--- config.mk ---
export PLATFORM = asap7
export DESIGN_NAME = serial_mult_ctrl
export DESIGN_NICKNAME = d
export VERILOG_FILES = /design/src/rtl/full_adder.sv /design/src/rtl/serial_mult_ctrl.sv
export SDC_FILE = /design/constraint.sdc
export NUM_CORES = 1
export LEC_CHECK = 0
export ABC_AREA = 1
export ABC_CLOCK_PERIOD_IN_PS = 360
export BUFFER_PORTS_ARGS = -buffer_cell BUFx4_ASAP7_75t_R
export CAP_MARGIN = 20
export CELL_PAD_IN_SITES_DETAIL_PLACEMENT = 1
export CELL_PAD_IN_SITES_GLOBAL_PLACEMENT = 1
export CORE_MARGIN = 1
export CORE_UTILIZATION = 45
export CORNER = BC
export CTS_CLUSTER_DIAMETER = 50
export DETAILED_ROUTE_END_ITERATION = 10
export PLACE_DENSITY = 0.76
export SKIP_LAST_GASP = 1
export SLEW_MARGIN = 5
export SYNTH_ARGS = -nofsm -noshare
export SYNTH_HDL_FRONTEND = slang
export SYNTH_SLANG_ARGS = --single-unit
--- constraint.sdc ---
# times in ps, capacitances in fF
create_clock -name clk -period 360 [get_ports clk]
set_input_delay 72 -clock clk [delete_from_list [all_inputs] [get_ports clk]]
set_output_delay 72 -clock clk [all_outputs]
set_load 1 [all_outputs]
--- src/rtl/full_adder.sv ---
// One-bit full adder cell shared by the bit-serial multiplier datapath.
module full_adder (
  input  logic A,
  input  logic B,
  input  logic Cin,
  output logic S,
  output logic Cout
);

  assign S    = A ^ B ^ Cin;
  assign Cout = (A & B) | (Cin & (A ^ B));

endmodule

--- src/rtl/serial_mult_ctrl.sv ---
// Bit-serial unsigned multiplier controller built around one full_adder cell.
// Each ADD cycle folds one partial-product bit b[i]&a[j] into acc[i+j] with a
// rippling carry register. Rows run over columns 0..WIDTH; the extra column
// lands the row carry in acc[i+WIDTH].
// Optional feature: define SKIP_ZERO_EN to spend a single cycle on rows whose
// multiplier bit is 0.
module serial_mult_ctrl #(
  parameter int unsigned WIDTH = 4
) (
  input  logic                 clk,
  input  logic                 rst_n,
  input  logic                 start,
  input  logic [WIDTH-1:0]     a,
  input  logic [WIDTH-1:0]     b,
  output logic                 busy,
  output logic                 done,
  output logic [2*WIDTH-1:0]   product
);

  localparam int unsigned RW = (WIDTH > 1) ? $clog2(WIDTH) : 1;  // row index width
  localparam int unsigned JW = $clog2(WIDTH + 1);                // column index width
  localparam int unsigned AW = $clog2(2 * WIDTH);                // acc bit index width

  typedef enum logic [1:0] {StIdle, StAdd, StDone} state_t;

  state_t             state;
  logic [WIDTH-1:0]   a_q;
  logic [WIDTH-1:0]   b_q;
  logic [2*WIDTH-1:0] acc;
  logic               carry;
  logic [RW-1:0]      i;
  logic [JW-1:0]      j;

  logic [WIDTH:0]     a_ext;
  logic [AW-1:0]      idx;
  logic               fa_a;
  logic               fa_b;
  logic               fa_s;
  logic               fa_cout;
  logic               last_row;
  logic               last_col;

  // Datapath operands for the current step; a[WIDTH] reads as 0.
  always_comb begin
    a_ext    = {1'b0, a_q};
    idx      = AW'(i) + AW'(j);
    fa_a     = acc[idx];
    fa_b     = b_q[i] & a_ext[j];
    last_row = (i == RW'(WIDTH - 1));
    last_col = (j == JW'(WIDTH));
  end

  full_adder u_fa (
    .A    (fa_a),
    .B    (fa_b),
    .Cin  (carry),
    .S    (fa_s),
    .Cout (fa_cout)
  );

  // Control FSM with registered outputs and the serial accumulator.
  always_ff @(posedge clk) begin
    if (!rst_n) begin
      state   <= StIdle;
      a_q     <= '0;
      b_q     <= '0;
      acc     <= '0;
      carry   <= 1'b0;
      i       <= '0;
      j       <= '0;
      busy    <= 1'b0;
      done    <= 1'b0;
      product <= '0;
    end else begin
      unique case (state)
        StIdle: begin
          done <= 1'b0;
          if (start) begin
            a_q     <= a;
            b_q     <= b;
            acc     <= '0;
            carry   <= 1'b0;
            i       <= '0;
            j       <= '0;
            product <= '0;
            busy    <= 1'b1;
            state   <= StAdd;
          end
        end

        StAdd: begin
`ifdef SKIP_ZERO_EN
          if (j == '0 && !b_q[i]) begin
            // Zero multiplier bit: the row adds nothing, move on in one cycle.
            if (last_row) begin
              busy  <= 1'b0;
              state <= StDone;
            end else begin
              i <= i + 1'b1;
            end
          end else
`endif
          begin
            acc[idx] <= fa_s;
            if (last_col) begin
              // Row carry-out is always 0 here, so it is dropped.
              j     <= '0;
              carry <= 1'b0;
              if (last_row) begin
                busy  <= 1'b0;
                state <= StDone;
              end else begin
                i <= i + 1'b1;
              end
            end else begin
              j     <= j + 1'b1;
              carry <= fa_cout;
            end
          end
        end

        StDone: begin
          done    <= 1'b1;
          product <= acc;
          state   <= StIdle;
        end

        default: state <= StIdle;
      endcase
    end
  end

endmodule
==> results of run 1 <==
-- state kept, by name, summed over array words and instances, names as in the netlist --
name	cells
busy	1
b_q	4
product	8
j	3
done	1
acc	8
carry	1
state	2
i	2
a_q	4
-- kinds of logic after synthesis --
| group | after synthesis | share of synthesized area (%) |
|---|---|---|
| buffers and inverters | 52 | 10.43 |
| xor gates and xnor gates | 5 | 2.768 |
| and+or+nand+nor | 81 | 26.64 |
| DFF | 34 | 33.61 |
| AOI/OAI and AO/OA | 63 | 25.16 |
| adders and majority gates | 2 | 1.384 |
-- worst paths after layout --
path / end / depth (start not counted)
worst max register to register: acc[7]$_SDFFE_PN0P_ / 11
worst max-delay path: acc[7]$_SDFFE_PN0P_ / 11
worst min register to register: i[1]$_SDFFE_PN0P_ / 1
worst min-delay path: i[1]$_SDFFE_PN0P_ / 1
-- layer usage --
metal  up-vias  part of all wire [%]  GRT usage [%]
M1         777                     -              -
M5           0                   3.7          2.494
M6           0                     0              0
M3          34                    48          13.32
M2        1039                    44          14.68
M7           -                     0              0
M4          21                   3.9          2.068
-- cell type report --
cell class / count / area [um2] / area share [%]
sequential: 34 / 9.914 / 30.28
multi-input combinational: 151 / 16.50 / 50.40
inverter: 42 / 1.910 / 5.833
tap: 58 / 1.691 / 5.165
timing repair buffer: 22 / 2.216 / 6.768
clock buffer: 7 / 0.5103 / 1.558
-- where the power goes --
part	switching [mW]	internal, mW	total (mW)
clock network	0.0461	0.0258	0.0720
logic	0.0501	0.0293	0.0794
registers	0.00486	0.151	0.156
total	0.101	0.206	0.307
-- layout by cell type, fill, tap and decap left out, types with 3 or more instances in the layout --
cell,instances
INVx1,37
AO21x1,5
INVx2,5
NAND2x1,33
XOR2x2,3
AOI22x1,16
OA211x2,5
NOR2x1,29
OA21x2,17
OAI21x1,12
BUFx2,7
BUFx4,20
AOI21x1,8
AND2x2,4
NOR2x2,10
DFFHQNx1,34
==> run metrics, run 1 <==
overall global routing resource usage 6.677%; final hold vios 0; IO Pins 21; M2 WL approximately 210 um; Via Count 1,871; share of layout cells above drive strength 1 29.69%; family with the most delay on the worst path adder cells; WL/cell 1.564 um; synthesis-to-layout area growth 11.02%; Buf/Inv on CP 3; DP Cell Count 307; maxcap violations 0; worst skew pair latency approximately 38 ps; Core Region roughly 63 um2; worst r2r src j[1]$_SDFFE_PN0P_; Synthesized Nets 250; Final ANT Viol Nets 0; Synth Instances around 240; post-route cell area 32.75 um2; critical path arrival 354 ps; Die Ht 10.10 um; dominant cell type by area after synthesis DFFHQNx1; Tmin final 324.7 ps; Hold Path Class flip-flop to flip-flop; Worst setup EP type flip-flop; final non-filler cell total 314; crit path kind flip-flop to flip-flop; pin count of the biggest net entering global routing 27; syn avg cell area 0.1245 um2; ys async rst share 0%; Final Max Tran Viols 0; global-route wire length before repair 845 um; Residual DRC 0; Rows 29; Final Hold Slack 43.60 ps; M4 wire length 19 um; Crit Path Max Fanout 8; root buffer cell BUFx2; Placer Congestion 0.5290; Worst Setup SP j[1]$_SDFFE_PN0P_; HPWL after detailed placement 380.9 um; max incr delay on CP slightly below 90 ps; Setup TNS Final 0 ps; ranking of synthesized cells by area DFFHQNx1, NAND2x1, NOR2x1; setup ws final 35.26 ps; worst reg-to-reg setup slack 35 ps; fill count about 460; Worst Skew 2.773 ps; final wirelength 491 um; CP startpoint kind flip-flop; htree depth 2; yosys synthesis warning count 1; Worst slew margin 66.47%; Power Dens Cells 9384 nW/um2; CTS Buffer Depth 2; grt total ovfl 0; Worst Max-Slew Pin Slew ~110 ps; Initial Utilization 46.82%; Num CTS Buffers 5; CP max-delay cell FAx1; DRT iter0 DRCs 24; antenna cell count 0; Cell variety after synth 25; Initial DRT Pass Iterations 3; Resized cells post-CTS 0; status finished clean; M3 WL 238 um; Via density 5.959; VDD IR max between 1.5 and 2 mV; CP cell instances INVx1, FAx1, NOR2x2, INVx1, AOI21x1, NOR2x1, NAND2x1, FAx1, INVx2, OAI21x1, NOR2x2; die span in x about 10 um; post-layout net count ~270; most common cell in the netlist INVx1; CTS Sinks 34; Die ar. about 100 um2; Buffers on Ports 20; Design Power 0.3073 mW; post-synth top area share roughly a third; fmax about 3100 MHz; hold_sp i[1]$_SDFFE_PN0P_; commonest cells in the netlist INVx1, DFFHQNx1, NAND2x1; Hold Buf Count CTS 0; RSZ-0062 raised after global routing false; Leak 20.22 nW; final setup vio count 0; Post-CTS Setup Repair Bufs 0; Yosys reg bits 34; pre-CTS worst setup slack 31.96 ps; post-synthesis sequential area ratio 33.61%; Core Util, Final 51.98%; final worst-path cycle share 90.20%; register clock-pin slew on the reported worst setup and hold paths 22 ps; Post-Syn Area 29.50 um2; top_reg_cell synth DFFHQNx1; CTS tree built; Required @ worst endpoint 390 ps; vias in the first global route 1,962; Placed Area ~32 um2
No activity file was read; power rests on OpenSTA's default activity.
==> inputs of run 2 (changes only) <==
CELL_PAD_IN_SITES_GLOBAL_PLACEMENT = 2   (was 1)
CORE_UTILIZATION = 39   (was 45)
PLACE_DENSITY = 0.79   (was 0.76)
==> run metrics, run 2 (synthesized netlist as in run 1, its figures left out) <==
Final Max Tran Viols 0; CP cell instances INVx1, FAx1, INVx1, NAND2x1, AOI21x1, NOR2x1, NAND2x1, FAx1, INVx2, OAI21x1, NOR2x2; CP max-delay cell FAx1; Worst Skew 3.228 ps; Buffers on Ports 20; worst r2r src j[1]$_SDFFE_PN0P_; crit path kind flip-flop to flip-flop; setup ws final 31.81 ps; commonest non-fill, non-tap cell in the layout INVx1; Die Ht around 11 um; Hold Path Class flip-flop to flip-flop; status finished clean; Initial Utilization approximately two fifths; pin count of the biggest net entering global routing 27; CP startpoint kind flip-flop; post-route cell area 33.14 um2; Num CTS Buffers 5; Via Count about 1,900; Setup TNS Final 0 ps; Resized cells post-CTS 0; Worst slew margin roughly two thirds; worst skew pair latency 39 ps; Initial DRT Pass Iterations 3; hold_sp busy$_SDFFE_PN0P_; Rows 31; DRT iter0 DRCs 34; IO Pins 21; Residual DRC 0; Leak 20.49 nW; antenna cell count 0; Worst Setup SP j[1]$_SDFFE_PN0P_; switching pwr 0.1052 mW; Die ar. around 110 um2; Tmin final 328.2 ps; Flop pwr share a little under half; max incr delay on CP roughly 87 ps; maxcap violations 0; final worst-path cycle share 91.16%; Crit Path Max Fanout 8; fmax between 3000 and 4000 MHz; most frequent cells in the layout INVx1, DFFHQNx1, NAND2x1, NOR2x1, BUFx4; M3 Track Usage GR between 10% and 20%; CTS Sinks 34; combinational share of power 23.8%; Power Dens Cells 10,050 nW/um2; most utilized layer in the global route result M2; final wirelength 500 um; Hold Buf Count CTS 0; root buffer cell BUFx2; VDD IR max 2.178 mV; RSZ-0062 raised after global routing false; Pint around 0.23 mW; CTS Buffer Depth 2; final setup vio count 0; Worst Max-Slew Pin Slew 106.9 ps; vias in the first global route 1,983; Clock Power Share between 20% and 30%; synthesis-to-layout area growth 12.36%; Required @ worst endpoint between 300 and 400 ps; die span in x 10.70 um; htree depth 2; register clock-pin slew on the reported worst setup and hold paths about 25 ps; final hold vios 0; pre-CTS worst setup slack around 30 ps; Final ANT Viol Nets 0; Core Region 72.32 um2; critical path arrival 358 ps; grt total ovfl 0; global-route wire length before repair 862 um; Post-CTS Setup Repair Bufs 0; Placer Congestion between 0.4 and 0.5; overall global routing resource usage ~6.0%; CTS tree built; fill count 482; share of layout cells above drive strength 1 29.96%; biggest regs acc x8, product x8; grt M2 use 12.77%; Placed Area around 32 um2; WL/cell 1.567 um; post-layout net count around 270; Final Hold Slack 43.53 ps; HPWL after detailed placement 383.8 um; Worst setup EP type flip-flop; GR M4 Demand/Resource 2.019%; sw frac 31.59%; Via density 5.834
[run 2: cell types whose count changed in the layout (fill, tap and decap cells not counted), sizes merged]
cell,delta
BUF,+1
[run 2: metrics by stage]
stage               utilization [%]  power, mW  std cells
detailed placement            44.74     0.2416        311
floorplan                         -     0.2328        237
CTS                           45.83     0.3352        319
global placement              44.74     0.2414        311
finish                        45.83     0.3331        319
global route                  45.83     0.3426        319
[run 2: path summary, 6_finish.rpt]
check	slack, ps	endpoint	depth (start not counted)
max	32	acc[1]$_SDFFE_PN0P_	11
min	44	busy$_SDFFE_PN0P_	3
max reg2reg	32	acc[1]$_SDFFE_PN0P_	11
min reg2reg	44	busy$_SDFFE_PN0P_	3
[run 2: area by class of cell]
type / count / area (um2) / share of cell area [%]
multi-input cells: 151 / 16.50 / 49.80
flip-flops and latches: 34 / 9.914 / 29.92
repair buffers: 22 / 2.216 / 6.687
inverters: 42 / 1.910 / 5.763
well taps: 62 / 1.808 / 5.455
clock buffers: 8 / 0.7873 / 2.376
[run 2: critical path, delay by kind of cell (launching register included)]
family | cells | cell delay [ps]
adder cells (fa/ha/maj) | 2 | 124
buffers and inverters | 3 | 69
flip-flops | 1 | 49
AND/OR/NAND/NOR | 4 | 47
AO/OA/AOI/OAI | 2 | 27
[run 2: power groups by stage]
| stage | combinational (mW) | sequential (mW) | clock (mW) |
|---|---|---|---|
| 4_1_cts | 0.0801 | 0.156 | 0.0991 |
| 5_1_grt | 0.0834 | 0.156 | 0.103 |
| 2_1_floorplan | 0.0722 | 0.161 | 0 |
| 3_3_place_gp | 0.0798 | 0.162 | 0 |
| 6_report | 0.0792 | 0.156 | 0.0980 |
| 3_5_place_dp | 0.0798 | 0.162 | 0 |
[run 2: per-layer routing]
| metal | part of all wire, % | wire (um) |
|---|---|---|
| M7 | 0 | 0 |
| M6 | 0 | 0 |
| M5 | 2.6 | 13 |
| M4 | 4.8 | 24 |
| M3 | 51 | 254 |
| M2 | 41 | 207 |
==> inputs of run 3 (changes only) <==
REMOVE_ABC_BUFFERS = 1   (was not set)
==> run metrics, run 3 (synthesized netlist as in run 1, its figures left out) <==
status finished clean; Post-CTS Setup Repair Bufs 0; worst reg-to-reg setup slack 32 ps; maxcap violations 0; IO Pins 21; Core Util, Final 45.83%; setup ws final 31.97 ps; RSZ-0062 raised after global routing false; CP startpoint kind flip-flop; WHS Path Cells 1; final wirelength just under 500 um; final worst-path cycle share 91.12%; worst hold endpoint i[1]$_SDFFE_PN0P_; CTS Buffer Depth 2; Setup TNS Final 0 ps; Core Region 72.32 um2; Placer Congestion 0.5269; post-layout net count 269; Hold Path Class flip-flop to flip-flop; final hold vios 0; vias in the first global route 1,848; Crit Path Max Fanout 8; synthesis-to-layout area growth 12.36%; Pint 0.2278 mW; VDD IR max 1.758 mV; Required @ worst endpoint between 300 and 400 ps; Die Ht ~11 um; Final ANT Viol Nets 0; combinational share of power 23.8%; Residual DRC 0; Tmin final approximately 330 ps; pin count of the biggest net entering global routing 27; most frequent cells in the layout INVx1, DFFHQNx1, NAND2x1, NOR2x1, BUFx4; Final Hold Slack 44.00 ps; most utilized layer in the global route result M2; global-route wire length before repair 831 um; fill count 454; final setup vio count 0; Via Count approximately 1,800; Leak 20.49 nW; Final Max Tran Viols 0; GR M4 Demand/Resource 2.416%; critical path arrival 359 ps; DRT iter0 DRCs 17; Worst Skew 3.305 ps; die span in x 10.70 um; Worst slew margin 65.02%; Clock Power Share 29.2%; Rows 31; worst r2r src j[1]$_SDFFE_PN0P_; worst skew pair latency approximately 38 ps; CP max-delay cell FAx1; Power Dens Cells 10,010 nW/um2; max incr delay on CP 90 ps; biggest regs acc x8, product x8; Multi-input gate area 16.50 um2; CP cell instances INVx1, FAx1, NOR2x2, INVx1, AOI21x1, NOR2x1, NAND2x1, FAx1, INVx2, OAI21x1, NOR2x2; Buffers on Ports 20; Num CTS Buffers 5; crit path kind flip-flop to flip-flop; pre-CTS worst setup slack 27.94 ps; antenna cell count 0; switching pwr 0.1041 mW; root buffer cell BUFx2; grt total ovfl 0; CTS tree built; Hold Buf Count CTS 0; Flop pwr share 47.0%; Initial DRT Pass Iterations 4; Resized cells post-CTS 0; HPWL after detailed placement 370.6 um; register clock-pin slew on the reported worst setup and hold paths 24 ps; RR Endpoint acc[4]$_SDFFE_PN0P_; sw frac 31.36%; overall global routing resource usage 5.754%; M3 Track Usage GR 11.64%; Worst setup EP type flip-flop; grt M2 use 12.31%; share of layout cells above drive strength 1 29.96%; hold_sp i[1]$_SDFFE_PN0P_; cell count of the worst reg-to-reg path 11; htree depth 2; post-route cell area 33.14 um2; Die ar. 114.4 um2; commonest non-fill, non-tap cell in the layout INVx1; fmax 3049 MHz; register area 9.914 um2; Placed Area 32.35 um2; Worst Max-Slew Pin Slew 111.9 ps; CTS Sinks 34; WL/cell 1.508 um; Via density 5.636; Initial Utilization 40.79%
==> run 3: cell counts in the layout (fill, tap and decap cells not counted) <==
No cell type changed its count.
==> run 3: how the worst max path moves through the flow <==
stage,start,end,slack (ps),cells past startpoint
floorplan,j[0]$_SDFFE_PN0P_,acc[0]$_SDFFE_PN0P_,38,11
global placement,j[1]$_SDFFE_PN0P_,acc[1]$_SDFFE_PN0P_,33,11
detailed placement,j[1]$_SDFFE_PN0P_,acc[4]$_SDFFE_PN0P_,28,11
CTS,j[1]$_SDFFE_PN0P_,acc[4]$_SDFFE_PN0P_,30,11
global route,j[1]$_SDFFE_PN0P_,acc[4]$_SDFFE_PN0P_,17,11
finish,j[1]$_SDFFE_PN0P_,acc[4]$_SDFFE_PN0P_,32,11
==> run 3: layout make-up <==
cell class | count | share of cell area [%]
Inverter | 42 | 5.763
Tap cell | 62 | 5.455
Multi-Input combinational cell | 151 | 49.80
Clock buffer | 8 | 2.376
Sequential cell | 34 | 29.92
Timing Repair Buffer | 22 | 6.687
==> run 3: through the flow <==
step	power (mW)	std cells
after floorplan	0.2257	227
after global placement	0.2410	311
after detailed placement	0.2415	311
after CTS	0.3349	319
after global routing	0.3424	319
final	0.3319	319
==> run 3: power groups by stage <==
| stage | combinational [mW] | sequential (mW) | clock (mW) |
|---|---|---|---|
| 5_1_grt | 0.0833 | 0.156 | 0.103 |
| 4_1_cts | 0.0800 | 0.156 | 0.0989 |
| 3_3_place_gp | 0.0793 | 0.162 | 0 |
| 2_1_floorplan | 0.0632 | 0.162 | 0 |
| 6_report | 0.0791 | 0.156 | 0.0968 |
| 3_5_place_dp | 0.0798 | 0.162 | 0 |
==> run 3: critical path, delay by kind of cell (launching register included) <==
family / cells / cell delay [ps]
AND/OR/NAND/NOR: 4 / 56
buffers and inverters: 3 / 60
adder cells (fa/ha/maj): 2 / 127
flip-flops: 1 / 50
AO/OA/AOI/OAI: 2 / 25
==> run 3: routing by layer <==
layer / wire length (um) / vias up / share of wire, %
M1: - / 777 / -
M2: 208 / 977 / 43
M3: 237 / 32 / 49
M4: 25 / 12 / 5.2
M5: 10 / 0 / 2.1
M6: 0 / 0 / 0
M7: 0 / - / 0
